--- config.mk ---
export PLATFORM = asap7
export DESIGN_NAME = vga_pattern_gen
export DESIGN_NICKNAME = d
export VERILOG_FILES = /design/src/rtl/vga_pkg.sv /design/src/rtl/vga_key_debounce.sv /design/src/rtl/vga_pattern_gen.sv
export SDC_FILE = /design/constraint.sdc
export NUM_CORES = 1
export LEC_CHECK = 0
export ABC_CLOCK_PERIOD_IN_PS = 305
export BUFFER_PORTS_ARGS = -buffer_cell BUFx2_ASAP7_75t_R
export CELL_PAD_IN_SITES_DETAIL_PLACEMENT = 1
export CELL_PAD_IN_SITES_GLOBAL_PLACEMENT = 2
export CORE_MARGIN = 2
export CORE_UTILIZATION = 37
export CORNER = TC
export CTS_CLUSTER_SIZE = 20
export DETAILED_ROUTE_END_ITERATION = 6
export HOLD_SLACK_MARGIN = 12.0
export PLACE_DENSITY_LB_ADDON = 0.25
export SYNTH_ARGS = -nofsm -noshare
export SYNTH_HDL_FRONTEND = slang
export SYNTH_SLANG_ARGS = --single-unit
--- constraint.sdc ---
# times in ps, capacitances in fF
create_clock -name clk -period 305 [get_ports clk]
set_clock_uncertainty 10 [all_clocks]
set_input_delay 30.5 -clock clk [delete_from_list [all_inputs] [get_ports clk]]
set_output_delay 30.5 -clock clk [all_outputs]
set_load 1 [all_outputs]
--- src/rtl/vga_pkg.sv ---
// vga_pkg: RGB565 colours, 640x480 timing constants and the
// pattern-mode encoding shared by the VGA pixel path.
package vga_pkg;

  localparam logic [15:0] C_RED     = 16'hF800;
  localparam logic [15:0] C_WHITE   = 16'hFFFF;
  localparam logic [15:0] C_BLACK   = 16'h0000;
  localparam logic [15:0] C_BLUE    = 16'h001F;
  localparam logic [15:0] C_YELLOW  = 16'hFFE0;
  localparam logic [15:0] C_CYAN    = 16'h07FF;
  localparam logic [15:0] C_GREEN   = 16'h07E0;
  localparam logic [15:0] C_MAGENTA = 16'hF81F;

  localparam int H_ACT  = 640;
  localparam int H_FP   = 16;
  localparam int H_SYNC = 96;
  localparam int H_BP   = 48;
  localparam int H_TOT  = 800;
  localparam int V_ACT  = 480;
  localparam int V_FP   = 10;
  localparam int V_SYNC = 2;
  localparam int V_BP   = 33;
  localparam int V_TOT  = 525;

  typedef enum logic [1:0] {
    MODE_SOLID = 2'd0,
    MODE_BARS  = 2'd1,
    MODE_CHECK = 2'd2,
    MODE_GRID  = 2'd3
  } mode_e;

  typedef struct packed {
    logic       hs;
    logic       vs;
    logic       de;
    logic       oor;
    logic       border;
    logic       chk;
    logic       grid;
    logic [2:0] bar;
    mode_e      mode;
  } s1_t;

  function automatic logic [15:0] bar_colour(
    input logic [2:0] idx
  );
    logic [15:0] c;
    c = C_BLACK;
    unique case (idx)
      3'd0: c = C_WHITE;
      3'd1: c = C_YELLOW;
      3'd2: c = C_CYAN;
      3'd3: c = C_GREEN;
      3'd4: c = C_MAGENTA;
      3'd5: c = C_RED;
      3'd6: c = C_BLUE;
      3'd7: c = C_BLACK;
    endcase
    return c;
  endfunction

endpackage

--- src/rtl/vga_key_debounce.sv ---
// vga_key_debounce: 2-flop synchronizer plus stable-level counter,
// emitting a one-cycle pulse on each debounced press (1->0).
module vga_key_debounce #(
  parameter int CYCLES = 500000
) (
  input  logic clk,
  input  logic rst_n,
  input  logic key_n,
  output logic press
);

  localparam int CW =
    (CYCLES > 1) ? $clog2(CYCLES) : 1;
  localparam logic [CW-1:0] LAST = CW'(CYCLES - 1);

  logic          sync0;
  logic          sync1;
  logic          stable;
  logic [CW-1:0] cnt;

  always_ff @(posedge clk or negedge rst_n) begin
    if (!rst_n) begin
      sync0  <= 1'b1;
      sync1  <= 1'b1;
      stable <= 1'b1;
      cnt    <= '0;
      press  <= 1'b0;
    end else begin
      sync0 <= key_n;
      sync1 <= sync0;
      press <= 1'b0;
      if (sync1 == stable) begin
        cnt <= '0;
      end else if (cnt == LAST) begin
        stable <= sync1;
        cnt    <= '0;
        press  <= ~sync1;
      end else begin
        cnt <= cnt + CW'(1);
      end
    end
  end

endmodule

--- src/rtl/vga_pattern_gen.sv ---
// vga_pattern_gen: two-stage RGB565 test-pattern source with
// frame-aligned mode switching. Optional border: VGA_PATTERN_BORDER_EN.
module vga_pattern_gen
  import vga_pkg::*;
#(
  parameter int H_ACTIVE        = 640,
  parameter int V_ACTIVE        = 480,
  parameter int DEBOUNCE_CYCLES = 500000
) (
  input  logic        clk,
  input  logic        rst_n,
  input  logic        hs_in,
  input  logic        vs_in,
  input  logic        de_in,
  input  logic [9:0]  x_in,
  input  logic [9:0]  y_in,
  input  logic        key_n,
  output logic        hys,
  output logic        vys,
  output logic        de_out,
  output logic [15:0] lcd_rgb,
  output logic [1:0]  mode
);

  localparam int BAR_W = H_ACTIVE / 8;

  logic        press;
  logic [1:0]  pending_mode;
  logic        vs_fall;
  logic [31:0] xw;
  logic [31:0] yw;
  logic [2:0]  bar_c;
  logic [15:0] pat;
  logic [15:0] colour;
  s1_t         s1_c;
  s1_t         s1;

  vga_key_debounce #(
    .CYCLES(DEBOUNCE_CYCLES)
  ) u_key (
    .clk  (clk),
    .rst_n(rst_n),
    .key_n(key_n),
    .press(press)
  );

  assign xw      = {22'd0, x_in};
  assign yw      = {22'd0, y_in};
  assign vs_fall = s1.vs & ~vs_in;

  // Bar index by threshold compare; no divider.
  always_comb begin
    bar_c = '0;
    for (int k = 1; k < 8; k++) begin
      if (xw >= k * BAR_W) bar_c = 3'(k);
    end
  end

  always_comb begin
    s1_c      = '0;
    s1_c.hs   = hs_in;
    s1_c.vs   = vs_in;
    s1_c.de   = de_in;
    s1_c.oor  = (xw >= H_ACTIVE) || (yw >= V_ACTIVE);
    s1_c.chk  = x_in[5] ^ y_in[5];
    s1_c.grid = (x_in[5:0] == 6'd0) ||
                (y_in[5:0] == 6'd0);
    s1_c.bar  = bar_c;
    s1_c.mode = mode_e'(mode);
`ifdef VGA_PATTERN_BORDER_EN
    s1_c.border = (xw == 0) || (xw == H_ACTIVE - 1) ||
                  (yw == 0) || (yw == V_ACTIVE - 1);
`else
    s1_c.border = 1'b0;
`endif
  end

  // A press coinciding with a boundary lands on the next frame.
  always_ff @(posedge clk or negedge rst_n) begin
    if (!rst_n) begin
      s1           <= '0;
      s1.hs        <= 1'b1;
      s1.vs        <= 1'b1;
      pending_mode <= 2'd0;
      mode         <= 2'd0;
    end else begin
      s1 <= s1_c;
      if (press) pending_mode <= pending_mode + 2'd1;
      if (vs_fall) mode <= pending_mode;
    end
  end

  always_comb begin
    pat = C_BLACK;
    unique case (s1.mode)
      MODE_SOLID: pat = C_RED;
      MODE_BARS:  pat = bar_colour(s1.bar);
      MODE_CHECK: pat = s1.chk ? C_WHITE : C_BLACK;
      MODE_GRID:  pat = s1.grid ? C_WHITE : C_BLUE;
    endcase
  end

  always_comb begin
    colour = C_BLACK;
    unique case (1'b1)
      (!s1.de || s1.oor):
        colour = C_BLACK;
      (s1.de && !s1.oor && s1.border):
        colour = C_WHITE;
      (s1.de && !s1.oor && !s1.border):
        colour = pat;
    endcase
  end

  always_ff @(posedge clk or negedge rst_n) begin
    if (!rst_n) begin
      hys     <= 1'b1;
      vys     <= 1'b1;
      de_out  <= 1'b0;
      lcd_rgb <= C_BLACK;
    end else begin
      hys     <= s1.hs;
      vys     <= s1.vs;
      de_out  <= s1.de;
      lcd_rgb <= colour;
    end
  end

endmodule

==> Word-level counts from Yosys, hierarchy flattened <==
Memories as Yosys holds them, arrays and structs flattened.
Cells that the tools add are included.
W data, S select, Z words.
{ "classes": {"order_cmp": 9, "bitwise_logic": 5, "n_eq_ne": 5, "n_reduce_logical": 10, "addsub": 2, "muxes": 15} }
{ "op_table": {"columns": ["cell", "n"], "rows": [
  ["$pmux W16 S4", 1],
  ["$ge A10 B9 Y1 const B", 4],
  ["$mux W19", 2],
  ["$mux W16", 2],
  ["$pmux W16 S2", 1],
  ["$ge A10 B10 Y1 const B", 2],
  ["$ge A10 B8 Y1 const B", 2],
  ["$add A19 B1 Y19 const B", 1],
  ["$eq A19 B19 Y1 const B", 1],
  ["$logic_not A6 Y1", 2],
  ["$mux W3", 4],
  ["$ge A10 B7 Y1 const B", 1],
  ["$eq A2 B2 Y1 const B", 2],
  ["$mux W2", 2],
  ["$logic_or A1 B1 Y1", 3],
  ["$mux W1", 3],
  ["$not A1 Y1", 3],
  ["$add A2 B1 Y2 const B", 1],
  ["$eq A2 B1 Y1 const B", 1],
  ["$logic_not A1 Y1", 2],
  ["$logic_not A2 Y1", 1],
  ["$reduce_and A2 Y1", 1],
  ["$and A1 B1 Y1", 1],
  ["$eq A1 B1 Y1", 1],
  ["other kinds (2)", 2]
]} }
{ "word_totals": {"inputBits": 26, "elab_cells": 66, "mem_bits_ro": 128, "memories": 1, "regBits": 57} }
{ "mem_list": {"columns": ["memory", "words", "width", "rd", "rd_ports_with_merged_regs", "wr", "line_no", "source"], "rows": [
  ["(no name shown)", 8, 16, 1, 0, 0, "vga_pkg.sv:49", "unique case (idx)"]
]} }

==> Logic depth before layout (Yosys ltp) <==
Gate-level depths: netlist of the first run.
{ "depth": {"depth_word": 8, "depth_mapped": 6, "ltp_nobuf": 4} }

==> Modules after synthesis <==
A second synthesis of the first run with hierarchy kept.
{ "unflattened": {"hier_cells": 197, "area_unflattened_um2": 30.064} }
{ "by_module_without_submodules": {"columns": ["module", "n_inst", "area_per_inst_um2", "cells_per_inst"], "rows": [
  ["vga_key_debounce", 1, 15.863, 101],
  ["vga_pattern_gen", 1, 14.201, 96]
]} }

==> Worst setup path before layout of the first run <==
OpenSTA, ideal clock, no wires.
{ "synth_timing": {"path_type": "reg2reg", "start": "register u_key.cnt[0]", "end": "register u_key.cnt[14]", "path_slack_ps": 30.4, "setup_time_ps": 25.5, "path_stages_with_launch": 6, "arrival_ps": 239.1, "required_time_ps": 269.5, "path_buffers": 1, "synth_period_minus_slack_ps": 274.6, "path_cell_list": "DFFASRHQNx1 > OR5x1 > OR3x1 > BUFx3 > OR3x1 > AOI21x1"} }
{ "synth_via": {"elab_chain_len": 3, "elab_cells_between_ends": 4, "cone_classes": "add/sub: 1; eq/ne: 1; mux: 2"} }
{ "synth_rtl": {"columns": ["item", "line_no", "source"], "rows": [
  ["start, declared", "vga_key_debounce.sv:19", "logic [CW-1:0] cnt;"],
  ["start signal, assigned", "vga_key_debounce.sv:39", "cnt <= cnt + CW'(1);"],
  ["$add A19 B1 Y19 / $eq A19 B19 Y1 (equally long branches)", "vga_key_debounce.sv:39, vga_key_debounce.sv:34", null],
  ["$mux W19 *", "vga_key_debounce.sv:34", "end else if (cnt == LAST) begin"],
  ["$mux W19 *", "vga_key_debounce.sv:32", "if (sync1 == stable) begin"]
]} }
Every way passes the cells marked *; elsewhere a longest branch is shown, timed or not.
A chain may end at the register's enable or synchronous reset.

==> Final worst setup path of the first run <==
{ "layout_timing": {"start": "register u_key.cnt[0]", "end": "register u_key.cnt[16]"} }
Same word-level chain as after synthesis.

==> metrics.txt, run 1 <==
status=complete, no violations; Starting Density=38.3%; Rel. slew slack=67.9%; Core Area=81.3 um^2; Tcrit/Tclk final=95.8%; Max Root-Sink Buffers=2; CTS root buf=BUFx2; DR iter-0 viols=73; setup slack, reg-to-reg=13 ps; post-CTS sizing=0; P_leak=28.4 nW; post-placement cell area=37.7 um^2; Final #Nets=365; total clock sinks=44; Final setup viols=0; Final min period=292 ps; # DRC=0; Syn Inst Count=207; Skew-Pair Late Insertion Delay=55 ps; CTS clk-pin slew, worst paths=39 ps; Final Hold Fails=0; Area growth syn-to-layout=33.2%; die area=174 um^2; setup TNS=0 ps; DIE WIDTH=13.2 um; largest net degree at the start of global routing=24; port bufs=46; f_max=3420 MHz; maximum VDD drop=0.00184 V; total global routing overflow=0; YS warnings=1; Final Max Slew Viols=0; Arr. time, crit path=335 ps; Pwr Density=5920 nW/um^2; Avg Cell Area, Syn=0.151 um^2; Seq cells post-synth=44; Die Y=13.2 um; CP max FO=8; WP data required=348 ps; max_cap viols=0; unrepaired setup endpoints after global routing=no; first-pass GRT wire length=1110 um; Netlist cell types=27; worst min path class=in2reg; Design Area, Final=41.5 um^2; Post-DP HPWL=490 um; GPL Wtd Cong=0.542; TritonRoute pass-1 iters=4; kind of critical path=reg2reg; Crit. End Element=flop; row count=33; Slew @ Worst Pin=103 ps; Total GRT Usage=4.81%; WL/cell=1.65 um; type of origin of the critical path=flop; share of cells above drive strength 1=42.5%; vias per cell=5.56; H-tree lvl count=2; Vias=2251; post-synthesis instance area=31.2 um^2; diode count=0; WL final=668 um; Ports=47; Antenna Nets Post-Route=0; CTS tree=done; Num CTS Buffers=5; fill count=586; vias in the first global route=2264; Seq/Total Area, Yosys=53.5%
sequential cells by signal, indices dropped and copies added, names as in the netlist:
register	cells
de_out	1
hys	1
lcd_rgb	3
mode	2
pending_mode	2
s1	11
u_key.cnt	19
u_key.press	1
u_key.stable	1
u_key.sync0	1
u_key.sync1	1
vys	1
timing repair:
action,4_1_cts,5_1_grt
hold buffers,44,2
endpoints found under the hold margin,42,5
setup buffers,0,0
through the flow:
stage	setup WS, ps	util (%)	power, mW	hold slack, ps	cells
6_report	12.7	51.1	0.246	18.5	405
5_1_grt	4.00	51.1	0.257	13.1	405
4_1_cts	11.5	50.9	0.247	12.4	403
3_5_place_dp	17.2	46.3	0.167	26.0	352
3_3_place_gp	19.8	46.3	0.166	25.9	352
2_1_floorplan	30.4	-	0.152	-6.17	250
critical path, stage by stage (launching register included):
cell and delay (ps):
DFFASRHQNx1 77, BUFx3 29, OR4x1 55, OR2x2 38
OA31x2 36, OA211x2 44
cell usage after synthesis, drive strengths merged:
master	n	area, um^2
DFFASRHQN	44	16.7
INV	26	1.14
BUF	20	1.55
NAND2	16	1.40
AND3	14	1.24
OR3	14	1.22
OA21	9	0.919
OAI21	9	1.05
NOR2	7	0.612
OR2	7	0.612
OR4	7	0.714
OA211	6	0.700
AND4	5	0.510
OR5	5	0.583
AND2	4	0.350
XOR2	4	0.642
AO21	2	0.175
AOI21	2	0.233
AO221	1	0.146
MAJ	1	0.131
OA31	1	0.219
OA33	1	0.146
TIEHI	1	0.0437
XNOR2	1	0.160
worst paths after layout:
path / from / to / cells past startpoint
setup / recovery: u_key.cnt[0] / u_key.cnt[16] / 5
setup reg to reg: u_key.cnt[0] / u_key.cnt[16] / 5
min in group asynchronous: rst_n / hys / 5
hold reg to reg: u_key.sync0 / u_key.sync1 / 1
max in group asynchronous: rst_n / u_key.cnt[7] / 6
hold / removal: y_in[7] / s1[8] / 4
final cells by class:
class / count / area [um^2] / share of cell area (%)
repair buffers: 102 / 7.58 / 18.3
clock inverters: 2 / 0.146 / 0.351
tie cells: 44 / 1.92 / 4.63
well taps: 66 / 1.92 / 4.63
clock buffers: 5 / 0.365 / 0.878
inverters: 26 / 1.14 / 2.74
multi-input cells: 116 / 11.8 / 28.3
flip-flops and latches: 44 / 16.7 / 40.2
report_power, final:
| group | internal (mW) | switching [mW] | total (mW) |
|---|---|---|---|
| Clock | 0.0196 | 0.0542 | 0.0738 |
| Combinational | 0.0260 | 0.0240 | 0.0499 |
| Sequential | 0.118 | 0.00387 | 0.122 |
| Total | 0.164 | 0.0820 | 0.246 |
logic make-up after synthesis:
kind of cell             count (synthesis)  share of synthesized area [%]
AO/OA/AOI/OAI                           31                           11.5
XOR/XNOR                                 5                           2.57
other                                    1                          0.140
flip-flops                              44                           53.5
adder cells (fa/ha/maj)                  1                          0.421
AND/OR/NAND/NOR                         79                           23.2
buffers and inverters                   46                           8.61
cells in the final DEF, fill, tap and decap left out, drive strengths merged, types with 6 or more instances in the layout:
cell type | netlist | routed
AND3 | 14 | 14
OR2 | 7 | 7
OA21 | 9 | 9
INV | 26 | 28
OR4 | 7 | 7
DFFASRHQN | 44 | 44
BUF | 20 | 107
OAI21 | 9 | 9
OA211 | 6 | 6
TIEHI | 1 | 44
NOR2 | 7 | 7
NAND2 | 16 | 16
OR3 | 14 | 14
routing by layer:
layer  vias up  track usage [%]  routed length, um
M1         903                -                  -
M2        1205             9.13                244
M3         109             9.91                327
M4          34             2.86                 68
M5           0             1.56                 28
M6           0                0                  0
M7           -                0                  0
No activity file was read; power rests on OpenSTA's default activity.
==> run 2, diff against run 1 <==
- BUFFER_PORTS_ARGS: -buffer_cell BUFx2_ASAP7_75t_R -> -buffer_cell BUFx4_ASAP7_75t_R
- MAX_ROUTING_LAYER: unset -> M5
==> run 2 against run 1 <==
Net effect: combinational power grew 12%; sequential power is essentially flat; routed wire length shrank 0.60%; sequential share of layout area shrank 0.99 points; total power grew 8.4%; register-to-register slack gained 17 ps; clock power grew 21%; critical path type unchanged; highest routed layer unchanged.
==> metrics.txt, run 2 (same netlist as run 1, synthesis figures left out) <==
status=complete, no violations; Arr. time, crit path=304 ps (-31 ps); Crit. End Element=flop; highest metal used=M5; Largest Register=u_key.cnt; P_leak=31.3 nW (+10%); DR iter-0 viols=67 (-8.2%); post-CTS setup buffers=0 (unchanged); WP data required=334 ps (-14 ps); Final min period=275 ps (-17.3 ps); # DRC=0 (unchanged); TritonRoute pass-1 iters=4 (unchanged); setup TNS=0 ps (unchanged); port bufs=46 (unchanged); first-pass GRT wire length=1120 um (+1.0%); Pwr Density=6260 nW/um^2 (+5.7%); Antenna Nets Post-Route=0 (unchanged); Rel. slew slack=51.0% (-17 points); kind of critical path=reg2reg; Max Root-Sink Buffers=2 (unchanged); unrepaired setup endpoints after global routing=no; Slew @ Worst Pin=157 ps (+53.8 ps); reg-to-reg startpoint=u_key.cnt[3]; Die Y=13.2 um (unchanged); Skew-Pair Late Insertion Delay=55 ps (about the same); CTS clk-pin slew, worst paths=37 ps (-2 ps); Starting Density=38.3% (unchanged); WL final=664 um (-0.60%); CTS tree=done; worst hold path depth=4 (unchanged); max_cap viols=0 (unchanged); DR WL M3=318 um (-2.8%); maximum VDD drop=0.00199 V (+8.2%); DIE WIDTH=13.2 um (unchanged); row count=33 (unchanged); crit path max-delay cell type=DFFASRHQNx1; most frequent cells in the layout=BUFx4 (46), DFFASRHQNx1 (44), TIEHIx1 (44); M2 Wirelength=240 um (-1.6%); Post-DP HPWL=480 um (-1.9%); Vias=2248 (-0.13%); cells along the critical path=OR5x1 > OR3x1 > OAI21x1 > OA211x2; Largest regs=u_key.cnt: 19 flops, s1: 11 flops, lcd_rgb: 3 flops; Final #Nets=358 (-1.9%); H-tree lvl count=2 (unchanged); Tcrit/Tclk final=90.2% (-5.7 points); Total GRT Usage=6.34% (+1.5 points); hold-critical path endpoint=s1[11]; R2R Path End=u_key.cnt[15]; Reg2Reg Depth=4 (-1); largest net degree at the start of global routing=38 (+58%); Area growth syn-to-layout=36.6%; f_max=3640 MHz (+6.3%); Placed Cells=353 (+0.28%); Final setup viols=0 (unchanged); Largest register FFs=19 (unchanged); Final Hold Fails=0 (unchanged); CP max FO=9 (+1); min-delay src=hs_in; Num CTS Buffers=5 (unchanged); share of cells above drive strength 1=41.3% (-1.2 points); count of non-filler cells in the finished layout=398 (-1.7%); Ports=47 (unchanged); vias per cell=5.65 (+1.6%); setup slack, reg-to-reg=30 ps (+17 ps); worst min path class=in2reg; Routed M4 length=73 um (+7.4%); post-CTS sizing=0 (unchanged); diode count=0 (unchanged); Final Max Slew Viols=0 (unchanged); WL/cell=1.67 um (+1.1%); type of origin of the critical path=flop; CP max stage delay=72 ps (-4 ps); GPL Wtd Cong=0.577 (+6.4%); die area=174 um^2 (unchanged); total clock sinks=44 (unchanged); Core Area=81.3 um^2 (unchanged); total global routing overflow=0 (unchanged); vias in the first global route=2303 (+1.7%); CTS root buf=BUFx2; commonest non-fill, non-tap cell in the layout=BUFx4
==> run 2: layout make-up <==
cell class | count | area [um^2]
multi-input combinational | 116 | 11.8
inverter | 26 | 1.14
timing repair buffer | 95 | 8.43
tap | 66 | 1.92
tie | 44 | 1.92
fill | 572 | 38.7
clock buffer | 7 | 0.714
sequential | 44 | 16.7
==> run 2: worst max-delay path: cells and delay by family, from the launching register on <==
family | cells | cell delay [ps]
compound gates | 2 | 52
simple gates | 2 | 123
flops | 1 | 72
==> run 2: how the worst max path moves through the flow <==
stage	from	cells after the start	slack, ps	to
after floorplan	u_key.cnt[0]	5	30	u_key.cnt[14]
after global placement	u_key.cnt[3]	4	39	u_key.cnt[14]
after detailed placement	u_key.cnt[3]	4	35	u_key.cnt[14]
after CTS	u_key.cnt[3]	4	29	u_key.cnt[15]
after global routing	u_key.cnt[3]	4	21	u_key.cnt[15]
final	u_key.cnt[3]	4	30	u_key.cnt[15]
==> run 2: metal layers <==
metal | GRT usage [%] | up-vias
M1 | - | 889
M2 | 9.91 | 1219
M3 | 9.42 | 102
M4 | 2.71 | 38
M5 | 1.88 | 0
M6 | - | 0
M7 | - | -
==> run 2: report_power, final <==
group	internal [mW]	leakage, nW	switching, mW
logic	0.0312	23.5	0.0246
clock network	0.0387	0.819	0.0507
registers	0.118	6.94	0.00304
total	0.188	31.3	0.0783
==> run 2: timing repair <==
action / CTS / global route
hold endpoints to repair: 56 / 0
setup endpoints to repair: 0 / 0
hold buffers: 38 / 0
==> run 2: stage by stage <==
| step | setup WS [ps] | total power, mW | hold slack (ps) | util, % | instance area (um^2) |
|---|---|---|---|---|---|
| finish | 29.9 | 0.266 | 18.9 | 52.4 | 42.6 |
| global route | 20.7 | 0.277 | 14.6 | 52.4 | 42.6 |
| CTS | 28.9 | 0.269 | 16.1 | 52.4 | 42.6 |
| detailed placement | 34.7 | 0.173 | 33.1 | 48.1 | 39.1 |
| global placement | 38.9 | 0.173 | 33.0 | 48.1 | 39.1 |
| floorplan | 30.4 | 0.152 | -6.17 | - | 33.1 |
